===== src/rtl/corefifo_gray_ptr_sync.sv =====
// Multi-channel synchroniser for Gray-coded FIFO pointers crossing into the clk domain.
// Each channel runs through a NUM_STAGES flop chain. The synchronised Gray value is
// converted to binary, and the channel reports the pointer advance since the previous
// sample plus a sticky flag for Gray steps that change more than one bit.
module corefifo_gray_ptr_sync #(
    parameter int unsigned NUM_STAGES = 2,
    parameter int unsigned ADDRWIDTH  = 3,
    parameter int unsigned NUM_CH     = 1,
    parameter int unsigned CHECK_EN   = 1
) (
    input  logic                                clk,
    input  logic                                arstn,
    input  logic                                srstn,
    input  logic [NUM_CH*(ADDRWIDTH+1)-1:0]     inp,
    input  logic [NUM_CH-1:0]                   err_clr,
    output logic [NUM_CH*(ADDRWIDTH+1)-1:0]     sync_gray,
    output logic [NUM_CH*(ADDRWIDTH+1)-1:0]     sync_bin,
    output logic [NUM_CH*(ADDRWIDTH+1)-1:0]     ptr_delta,
    output logic [NUM_CH-1:0]                   ptr_chg,
    output logic [NUM_CH-1:0]                   gray_err
);

    localparam int P  = int'(ADDRWIDTH) + 1;
    localparam int W  = int'(NUM_CH) * P;
    localparam int NS = int'(NUM_STAGES);

    if (NUM_STAGES < 2 || NUM_STAGES > 4) begin : g_bad_stages
        $error("corefifo_gray_ptr_sync: NUM_STAGES must be in 2..4");
    end
    if (NUM_CH < 1 || NUM_CH > 8) begin : g_bad_ch
        $error("corefifo_gray_ptr_sync: NUM_CH must be in 1..8");
    end

    // Binary bit i is the XOR of all Gray bits at or above i.
    function automatic logic [P-1:0] g2b(input logic [P-1:0] g);
        logic [P-1:0] b;
        for (int i = 0; i < P; i++) begin
            b[i] = ^(g >> i);
        end
        return b;
    endfunction

    logic [W-1:0]      stage_q [NS];
    logic [W-1:0]      prev_q;
    logic [W-1:0]      bin_q,   bin_d;
    logic [W-1:0]      delta_q, delta_d;
    logic [NUM_CH-1:0] chg_q,   chg_d;
    logic [NUM_CH-1:0] err_q,   err_d;

    // Synchroniser chain; both resets flush in-flight pointer values.
    always_ff @(posedge clk or negedge arstn) begin
        if (!arstn) begin
            for (int k = 0; k < NS; k++) begin
                stage_q[k] <= '0;
            end
        end else if (!srstn) begin
            for (int k = 0; k < NS; k++) begin
                stage_q[k] <= '0;
            end
        end else begin
            stage_q[0] <= inp;
            for (int k = 1; k < NS; k++) begin
                stage_q[k] <= stage_q[k-1];
            end
        end
    end

    for (genvar c = 0; c < NUM_CH; c++) begin : g_ch
        logic [P-1:0] g_now;
        logic [P-1:0] g_prev;
        logic [P-1:0] b_now;
        logic [P-1:0] b_prev;
        logic         multi_bit;

        // Per-channel decode of the current synchronised sample against the previous one.
        always_comb begin
            g_now     = stage_q[NS-1][c*P +: P];
            g_prev    = prev_q[c*P +: P];
            b_now     = g2b(g_now);
            b_prev    = g2b(g_prev);
            multi_bit = $countones(g_now ^ g_prev) > 1;
        end

        assign bin_d[c*P +: P]   = b_now;
        // Modulo-2^P subtraction makes a wrap read as a forward step.
        assign delta_d[c*P +: P] = b_now - b_prev;
        assign chg_d[c]          = (g_now != g_prev);

        if (CHECK_EN != 0) begin : g_chk
            // A new error dominates a clear arriving in the same cycle.
            assign err_d[c] = multi_bit | (err_q[c] & ~err_clr[c]);
        end else begin : g_nochk
            assign err_d[c] = 1'b0;
        end
    end

    // Registered per-channel results, one cycle behind sync_gray.
    always_ff @(posedge clk or negedge arstn) begin
        if (!arstn) begin
            prev_q  <= '0;
            bin_q   <= '0;
            delta_q <= '0;
            chg_q   <= '0;
            err_q   <= '0;
        end else if (!srstn) begin
            prev_q  <= '0;
            bin_q   <= '0;
            delta_q <= '0;
            chg_q   <= '0;
            err_q   <= '0;
        end else begin
            prev_q  <= stage_q[NS-1];
            bin_q   <= bin_d;
            delta_q <= delta_d;
            chg_q   <= chg_d;
            err_q   <= err_d;
        end
    end

    assign sync_gray = stage_q[NS-1];
    assign sync_bin  = bin_q;
    assign ptr_delta = delta_q;
    assign ptr_chg   = chg_q;
    assign gray_err  = err_q;

endmodule


===== config.mk =====
export PLATFORM = asap7
export DESIGN_NAME = corefifo_gray_ptr_sync
export DESIGN_NICKNAME = d
export VERILOG_FILES = /design/src/rtl/corefifo_gray_ptr_sync.sv
export SDC_FILE = /design/constraint.sdc
export NUM_CORES = 1
export LEC_CHECK = 0
export BUFFER_PORTS_ARGS = -buffer_cell BUFx2_ASAP7_75t_R
export CORE_UTILIZATION = 40
export CORNER = BC
export DETAILED_ROUTE_END_ITERATION = 8
export PLACE_DENSITY_LB_ADDON = 0.05
export SLEW_MARGIN = 25
export SYNTH_ARGS = -nofsm -noshare
export SYNTH_HDL_FRONTEND = slang
export SYNTH_SLANG_ARGS = --single-unit

===== constraint.sdc =====
# times in ps, capacitances in fF
create_clock -name clk -period 240 [get_ports clk]
set_clock_uncertainty 20 [all_clocks]
set_input_delay 48 -clock clk [delete_from_list [all_inputs] [get_ports clk]]
set_output_delay 48 -clock clk [all_outputs]
set_load 2 [all_outputs]

==> summary.md, run 1 <==
| Metric | Value |
|---|---|
| Largest net degree at the start of global routing | 22 |
| Most frequent cell after synthesis | DFFASRHQNx1 |
| Final Non-Filler Cells | 180 |
| Synth warnings | 1 |
| CTS resizes | 0 |
| Synth cell count leaders | DFFASRHQNx1 (21), INVx1 (17), AND2x2 (11) |
| Final setup TNS | 0 ps |
| Register-to-register path setup slack | 21 ps |
| Fin crit share | 0.912 |
| Predominant post-synthesis flop cell | DFFASRHQNx1 |
| CTS H-tree depth | 1 |
| Port-buffer cells | 21 |
| Via density | 4.40 |
| Critical Path Sink | ptr_delta[2] |
| Critical Path RT | 242 ps |
| Drc violations | 0 |
| Final hold violation count | 0 |
| Initial Util | 0.414 |
| Gr ovfl total | 0 |
| Worst-path maximum fanout | 5 |
| FF+latch count, synth | 21 |
| Worst r2r src | sync_gray[3] |
| Rel. slew slack | 0.791 |
| Top-area cell type share of the netlist area | 0.536 |
| Switching power | 0.0000782 W |
| Via count | 792 |
| Pwr/cell area | 12,500 nW/um^2 |
| Dominant cells by area after synthesis | DFFASRHQNx1 (54%), AND2x2 (6.5%), XNOR2x2 (6.5%) |
| Number of distinct library cells after synthesis | 20 |
| Sequential Power Share | 0.441 |
| Type of the worst setup path | reg -> reg |
| Sequential area share after synthesis | 0.536 |
| Row count | 22 |
| GRT Total Usage | 0.0426 |
| Number of global-route vias before repair | 867 |
| Switching portion of total power | 0.334 |
| Post-Syn Area | 14.9 um^2 |
| Worst setup SP type | flip-flop |
| Die width | 8.09 um |
| Nets@finish | 147 |
| Clk Latency, worst-skew pair | 34 ps |
| Worst Tran Pin Value | 67.0 ps |
| Boundary Pins | 22 |
| Synth-to-Final Area Change | 26.3% |
| CTS tree | done |
| Worst r2r dst | ptr_delta[2] |
| Worst reg2reg path depth | 6 |
| Status | complete, no violations |
| Period minus WS final | 219 ps |
| Hold Slack | 10.9 ps |
| Die area | 65.5 um^2 |
| Max Freq | 4570 MHz |
| WL per Instance | 1.12 um |
| CTS max path bufs | 2 |
| Post-synth top area cell | DFFASRHQNx1 |
| Global-route wire length before repair | 353 um |
| Clock power frac | 0.262 |
| Pins Over Slew Limit | 0 |
| Worst EP arrival | 221 ps |
| Core area | 35.9 um^2 |
| Chip height | 8.09 um |
| Share of cells above drive strength 1 | 0.419 |
| Cell Int Power | 0.000156 W |
| DRT iter0 DRCs | 1 |
| Endpoint class of the critical path | flip-flop |
| Combinational Power Share | 0.297 |
| Worst ir drop on vdd | 3030 uV |
| Gp weighted congestion | 0.472 |
| Clock transition at the registers of the reported paths | 26 ps |
| RSZ-0062 raised after global routing | false |
| Pwr Total | 0.000234 W |
| CTS Buf Count | 3 |
| Max Cap Viol | 0 |
| ANT cells | 0 |
| Mean Syn Cell Area | 0.161 um^2 |
| Post-synthesis async set-or-reset flop share | 1.00 |
| WL final | 202 um |
| LEAKAGE | 8.46 nW |
| Final setup fails | 0 |
| Crit path from | sync_gray[3] |
| Placed insts | 171 |
| Hold crit path type | in -> async |
| DP HPWL | 158 um |
| Antenna viol nets, final | 0 |
| Pre-antenna DRT Iters | 2 |
| Root Buffer Master | BUFx2 |
| # clock sinks | 21 |
| Gate Count Post-Synth | 92 |
==> worst max-delay path, stage by stage (launching register included) <==
cell         delay, ps
DFFASRHQNx1         54
XOR2x1              29
XNOR2x1             27
AND2x4              20
FAx1                17
XNOR2x2             24
AND2x2              14
==> power by group through the flow <==
stage | Sequential [W] | Combinational [W] | Clock (W)
2_1_floorplan | 0.000106 | 0.0000530 | 0
6_report | 0.000103 | 0.0000697 | 0.0000614
5_1_grt | 0.000104 | 0.0000733 | 0.0000668
3_3_place_gp | 0.000106 | 0.0000680 | 0
3_5_place_dp | 0.000106 | 0.0000687 | 0
4_1_cts | 0.000103 | 0.0000690 | 0.0000642
==> cell families after synthesis <==
| group | count (synthesis) | share of synthesized area |
|---|---|---|
| buffers and inverters | 23 | 0.0795 |
| AND/OR/NAND/NOR | 23 | 0.140 |
| flip-flops | 21 | 0.536 |
| XOR/XNOR | 14 | 0.154 |
| AO/OA/AOI/OAI | 8 | 0.0599 |
| adder cells (fa/ha/maj) | 2 | 0.0275 |
| other | 1 | 0.00294 |
==> per-layer routing <==
layer,up-vias,routed length [um],global-route usage
M4,13,16,0.0206
M7,-,0,0
M3,29,110,0.0951
M1,321,-,-
M5,0,11,0.0236
M6,0,0,0
M2,429,63,0.0685
==> placed cells by master, fill, tap and decap left out, drive strengths merged <==
cell type | synthesis | final
FA | 2 | 2
NOR2 | 8 | 8
AOI211 | 1 | 1
XOR2 | 6 | 6
XNOR2 | 8 | 8
OA21 | 2 | 2
INV | 17 | 17
OR3 | 1 | 1
AND3 | 2 | 2
BUF | 6 | 30
OAI21 | 2 | 2
AO21 | 3 | 3
DFFASRHQN | 21 | 21
AND2 | 12 | 12
TIEHI | 1 | 21
==> state kept, by name, summed over array words and instances (netlist names) <==
name and cells:
ptr_delta 4, stage_q 4, sync_gray 4, sync_bin 4, gray_err 1, g_ch.g_prev 3, ptr_chg 1
==> area by class of cell <==
class	count	area, um^2
clock buffer	4	0.292
fill	193	17.2
inverter	17	0.744
multi-input combinational	47	5.67
sequential	21	7.96
tap	44	1.28
tie	21	0.919
timing repair buffer	26	1.90
==> how the worst min path moves through the flow <==
stage,endpoint,slack [ps]
6_report,stage_q[6],11
5_1_grt,stage_q[5],10
4_1_cts,stage_q[6],0.5
3_5_place_dp,sync_gray[2],13
3_3_place_gp,sync_gray[1],13
2_1_floorplan,g_ch[0].g_prev[0],11
==> metrics by stage <==
step / cell area, um^2 / setup slack [ps] / util
floorplan: 15.7 / 31.7 / -
global placement: 18.1 / 29.0 / 0.504
detailed placement: 18.1 / 26.3 / 0.504
CTS: 18.5 / 21.8 / 0.514
global route: 18.8 / 18.1 / 0.522
finish: 18.8 / 21.1 / 0.522
==> repair_timing <==
action	CTS	global route
setup buffers	0	0
endpoints found under the hold margin	18	4
hold buffers	1	4
Note: power is estimated with default switching activity, not from simulation.
==> inputs of run 2 (changes only) <==
Clock period 240 ps to 200 ps, I/O delays scaled along.
==> run 2 against run 1 <==
- the flow now finishes with violations (setup timing)
- non-clock buffer count increased by 14
- critical path type unchanged
- clock power increased by 21%
- final cell count increased by 7.8%
- via count increased by 7.8%
- worst hold slack got worse by 9.6 ps
- critical path depth unchanged
==> summary.md, run 2 (synthesized netlist as in run 1, its figures left out) <==
| Metric | Value |
|---|---|
| Chip height | 8.09 um |
| Via count | 854 |
| Endpoint class of the critical path | flip-flop |
| Commonest non-fill, non-tap cell in the layout | BUFx2 |
| Worst EP arrival | 206 ps |
| Worst reg2reg path depth | 6 |
| Commonest cells after routing, fill and taps aside | BUFx2 (29), DFFASRHQNx1 (21), TIEHIx1 (21) |
| Fin crit share | 1.02 |
| Initial Util | 0.414 |
| Pwr Total | 0.000291 W |
| Worst r2r dst | ptr_delta[2] |
| Placed inst area | 19.1 um^2 |
| CTS Buf Count | 3 |
| FILL cells | 199 |
| Most used cell along the critical path | XNOR2x2 |
| Die width | 8.09 um |
| Status | finished with violations |
| Worst Tran Pin Value | 65.7 ps |
| Worst path cell trace | XNOR2x1, BUFx3, XNOR2x2, FAx1, XNOR2x2, AND2x2 |
| Die area | 65.5 um^2 |
| Register-to-register path setup slack | -3 ps |
| Max Cap Viol | 0 |
| Boundary Pins | 22 |
| Number of global-route vias before repair | 848 |
| Largest net degree at the start of global routing | 22 |
| LEAKAGE | 10.4 nW |
| Final worst setup slack | -3.45 ps |
| Design area | 20.2 um^2 |
| Violated checks | setup timing |
| Final setup fails | 2 |
| Gp weighted congestion | 0.471 |
| Clock transition at the registers of the reported paths | 25 ps |
| CTS tree | done |
| Rel. slew slack | 0.795 |
| Clk Latency, worst-skew pair | 34 ps |
| CTS H-tree depth | 1 |
| Core area | 35.9 um^2 |
| Crit path from | g_ch[0].g_prev[2] |
| GRT Total Usage | 0.0431 |
| Pwr/cell area | 14,400 nW/um^2 |
| Max Freq | 4920 MHz |
| Pre-antenna DRT Iters | 2 |
| Antenna viol nets, final | 0 |
| Port-buffer cells | 21 |
| WL per Instance | 1.05 um |
| # clock sinks | 21 |
| Drc violations | 0 |
| Share of cells above drive strength 1 | 0.487 |
| DRT iter0 DRCs | 30 |
| Type of the worst setup path | reg -> reg |
| Root Buffer Master | BUFx2 |
| Pins Over Slew Limit | 0 |
| Worst-path maximum fanout | 2 |
| ANT cells | 0 |
| RSZ-0062 raised after global routing | true |
| Worst ir drop on vdd | 3630 uV |
| Final hold violation count | 0 |
| Synth-to-Final Area Change | 36.1% |
| Row count | 22 |
| Nets@finish | 161 |
| CTS max path bufs | 2 |
| Via density | 4.40 |
| Critical Path Sink | ptr_delta[2] |
| WL final | 204 um |
| Hold crit path type | in -> async |
| Routed wl M3 | 104 um |
| Final core utilization | 0.563 |
| Worst r2r src | g_ch[0].g_prev[2] |
| Gr ovfl total | 0 |
| Worst path slowest cell | DFFASRHQNx1 |
| Slowest cell delay on critical path | 50 ps |
| Critical Path RT | 202 ps |
| Global-route wire length before repair | 352 um |
| Max layer used | M5 |
| Period minus WS final | 203 ps |
| DP HPWL | 164 um |
| Worst setup SP type | flip-flop |
| Wire length on M2 | 71 um |
| M4 wire len | 15 um |
-- run 2: cell count changes in the layout (fill, tap and decap cells not counted), sizes merged --
cell | previous run | this run
BUF | 30 | 44
-- run 2: routing by layer --
| layer | global-route usage | up-vias |
|---|---|---|
| M1 | - | 350 |
| M2 | 0.0721 | 461 |
| M3 | 0.0931 | 29 |
| M4 | 0.0212 | 14 |
| M5 | 0.0249 | 0 |
| M6 | 0 | 0 |
| M7 | 0 | - |
-- run 2: repair_timing --
item,CTS,global route
setup buffers,2,1
pin swaps,7,7
endpoints found under the hold margin,25,0
gates cloned,0,0
setup endpoints to repair,4,6
gates resized for setup,2,5
hold buffers,5,0
-- run 2: layout make-up --
type | instances | area [um^2] | share of cell area
Timing Repair Buffer | 40 | 3.31 | 0.164
Inverter | 17 | 0.787 | 0.0389
Multi-Input combinational cell | 47 | 5.67 | 0.280
Tap cell | 44 | 1.28 | 0.0634
Clock buffer | 4 | 0.292 | 0.0144
Tie cell | 21 | 0.919 | 0.0454
Sequential cell | 21 | 7.96 | 0.394
-- run 2: worst min-delay path by stage --
stage	start	endpoint	slack [ps]	cells past startpoint
3_3_place_gp	stage_q[5]	sync_gray[1]	13	1
3_5_place_dp	stage_q[4]	sync_gray[0]	13	1
5_1_grt	arstn	stage_q[4]	2	2
4_1_cts	arstn	stage_q[5]	3	2
2_1_floorplan	arstn	g_ch[0].g_prev[0]	3	0
6_report	arstn	stage_q[4]	1	2
-- run 2: critical path: cells and delay by family, from the launching register on --
family                   cells  cell delay, ps
AND/OR/NAND/NOR              1              14
flip-flops                   1              50
XOR/XNOR                     3              72
buffers and inverters        1              17
adder cells (fa/ha/maj)      1              19
-- run 2: where the power goes --
group | internal (W) | switching [W] | leakage (nW)
Clock | 0.0000268 | 0.0000473 | 0.174
Combinational | 0.0000499 | 0.0000437 | 7.96
Sequential | 0.000118 | 0.00000486 | 2.23
-- run 2: per-stage QoR --
| stage | TNS [ps] | setup slack [ps] | hold WS [ps] | cells |
|---|---|---|---|---|
| floorplan | -8.77 | -8.28 | 3.10 | 112 |
| detailed placement | -8.73 | -4.90 | 12.9 | 182 |
| finish | -3.95 | -3.45 | 1.28 | 194 |
| global placement | -5.85 | -4.31 | 12.7 | 182 |
| global route | -25.3 | -7.41 | 1.86 | 194 |
| CTS | -6.39 | -6.39 | 2.62 | 193 |
==> inputs of run 3 (changes only) <==
Settings changed: PLACE_DENSITY_LB_ADDON 0.05 to unset, SLEW_MARGIN 25 to unset.
==> run 3 against run 2 <==
- the run still ends with setup timing unresolved
- largest cell class unchanged
- register-to-register slack got worse by 2 ps
- sequential power barely moved
- die area did not move
- global-route usage fell by 0.27 points
- critical path depth did not move
- combinational power rose by 2%
- clock-buffer cell count did not move
- fmax fell by 0.99%
- first-iteration DRC count fell by 90%
- critical endpoint unchanged
- via count rose by 1.5%
- worst hold slack improved by 0.13 ps
- utilization rose by 0.49 points
==> summary.md, run 3 (synthesized netlist as in run 1, its figures left out) <==
| Metric | Value |
|---|---|
| Worst Tran Pin Value | 67.0 ps |
| WL final | 194 um |
| Commonest non-fill, non-tap cell in the layout | BUFx2 |
| CP Buf/Inv Count | 0 |
| Hold crit path type | in -> async |
| Final worst setup slack | -5.48 ps |
| DP HPWL | 155 um |
| Worst ir drop on vdd | 3840 uV |
| Worst-path maximum fanout | 2 |
| Drc violations | 0 |
| Clk Latency, worst-skew pair | 35 ps |
| Pins Over Slew Limit | 0 |
| Largest net degree at the start of global routing | 22 |
| Gr ovfl total | 0 |
| Port-buffer cells | 21 |
| Root Buffer Master | BUFx2 |
| Worst path cell trace | XOR2x2, XNOR2x2, AND2x4, FAx1, XNOR2x2, AND2x2 |
| CTS tree | done |
| Status | finished with violations |
| Register Area | 7.96 um^2 |
| Endpoint class of the critical path | flip-flop |
| Boundary Pins | 22 |
| Pwr/cell area | 15,700 nW/um^2 |
| Die area | 65.5 um^2 |
| Design area | 20.4 um^2 |
| Nets@finish | 162 |
| Max Freq | 4870 MHz |
| Row count | 22 |
| Pre-antenna DRT Iters | 3 |
| Slowest cell delay on critical path | 48 ps |
| Worst setup SP type | flip-flop |
| WL per Instance | 0.995 um |
| Most used cell along the critical path | XNOR2x2 |
| Worst path slowest cell | DFFASRHQNx1 |
| Final setup TNS | -5.52 ps |
| Rel. slew slack | 0.791 |
| Number of global-route vias before repair | 880 |
| Antenna viol nets, final | 0 |
| Placed inst area | 19.0 um^2 |
| Final hold violation count | 0 |
| # clock sinks | 21 |
| Core area | 35.9 um^2 |
| Global-route wire length before repair | 333 um |
| Via density | 4.45 |
| GRT Total Usage | 0.0405 |
| Via count | 867 |
| Max Cap Viol | 0 |
| CTS Buf Count | 3 |
| CTS max path bufs | 2 |
| CTS H-tree depth | 1 |
| Gp weighted congestion | 0.468 |
| Commonest cells after routing, fill and taps aside | BUFx2 (28), DFFASRHQNx1 (21), TIEHIx1 (21) |
| Delay-heaviest family, CP | XOR/XNOR gates |
| Fin crit share | 1.03 |
| Final Non-Filler Cells | 195 |
| Violated checks | setup timing |
| DRT iter0 DRCs | 3 |
| RSZ-0062 raised after global routing | true |
| Critical Path RT | 203 ps |
| Clock transition at the registers of the reported paths | 27 ps |
| Share of cells above drive strength 1 | 0.490 |
| Period minus WS final | 205 ps |
| Die width | 8.09 um |
| Type of the worst setup path | reg -> reg |
| Final setup fails | 2 |
| Multi-input logic area | 5.67 um^2 |
| ANT cells | 0 |
| Placed insts | 181 |
| Worst EP arrival | 208 ps |
| Chip height | 8.09 um |
| Synth-to-Final Area Change | 37.3% |
| LEAKAGE | 10.6 nW |
| Initial Util | 0.414 |
| FILL cells | 203 |
run 3: power by group:
group | internal, W | switching (W) | leakage [nW] | total (W)
combinational | 0.0000511 | 0.0000441 | 7.98 | 0.0000953
clock | 0.0000542 | 0.0000486 | 0.359 | 0.000103
sequential | 0.000118 | 0.00000474 | 2.23 | 0.000123
run 3: area by class of cell:
class                           count  share of cell area
Tap cell                           44              0.0629
Timing Repair Buffer               41               0.164
Inverter                           17              0.0379
Tie cell                           21              0.0450
Multi-Input combinational cell     47               0.278
Sequential cell                    21               0.390
Clock buffer                        4              0.0222
run 3: metrics by stage:
step	hold slack (ps)	setup WS, ps	total power [W]	utilization
2_1_floorplan	3.10	-8.28	0.000191	-
5_1_grt	0.448	-9.17	0.000333	0.568
6_report	1.41	-5.48	0.000321	0.568
4_1_cts	2.06	-6.87	0.000322	0.561
3_5_place_dp	13.2	-7.24	0.000217	0.528
3_3_place_gp	12.9	-3.88	0.000216	0.528
run 3: path summary, 6_finish.rpt:
| kind | startpoint | end | slack [ps] | depth (start not counted) |
|---|---|---|---|---|
| max | g_ch[0].g_prev[1] | ptr_delta[2] | -5 | 6 |
| min | arstn | stage_q[5] | 1 | 2 |
| max reg2reg | g_ch[0].g_prev[1] | ptr_delta[2] | -5 | 6 |
| min reg2reg | stage_q[4] | sync_gray[0] | 13 | 1 |
| max in group asynchronous | arstn | gray_err | 143 | 2 |
| min in group clk | err_clr | gray_err | 4 | 3 |
run 3: timing repair:
item	4_1_cts	5_1_grt
setup buffers	3	2
hold buffers	5	0
pin swaps	4	3
setup endpoints to repair	4	6
resized for setup	2	2
endpoints found under the hold margin	25	0
run 3: metal layers:
layer	wire length [um]	vias up	global-route usage
M6	0	0	0
M5	8	0	0.0229
M1	-	351	-
M2	64	471	0.0606
M3	104	33	0.0941
M4	16	12	0.0194
M7	0	-	0
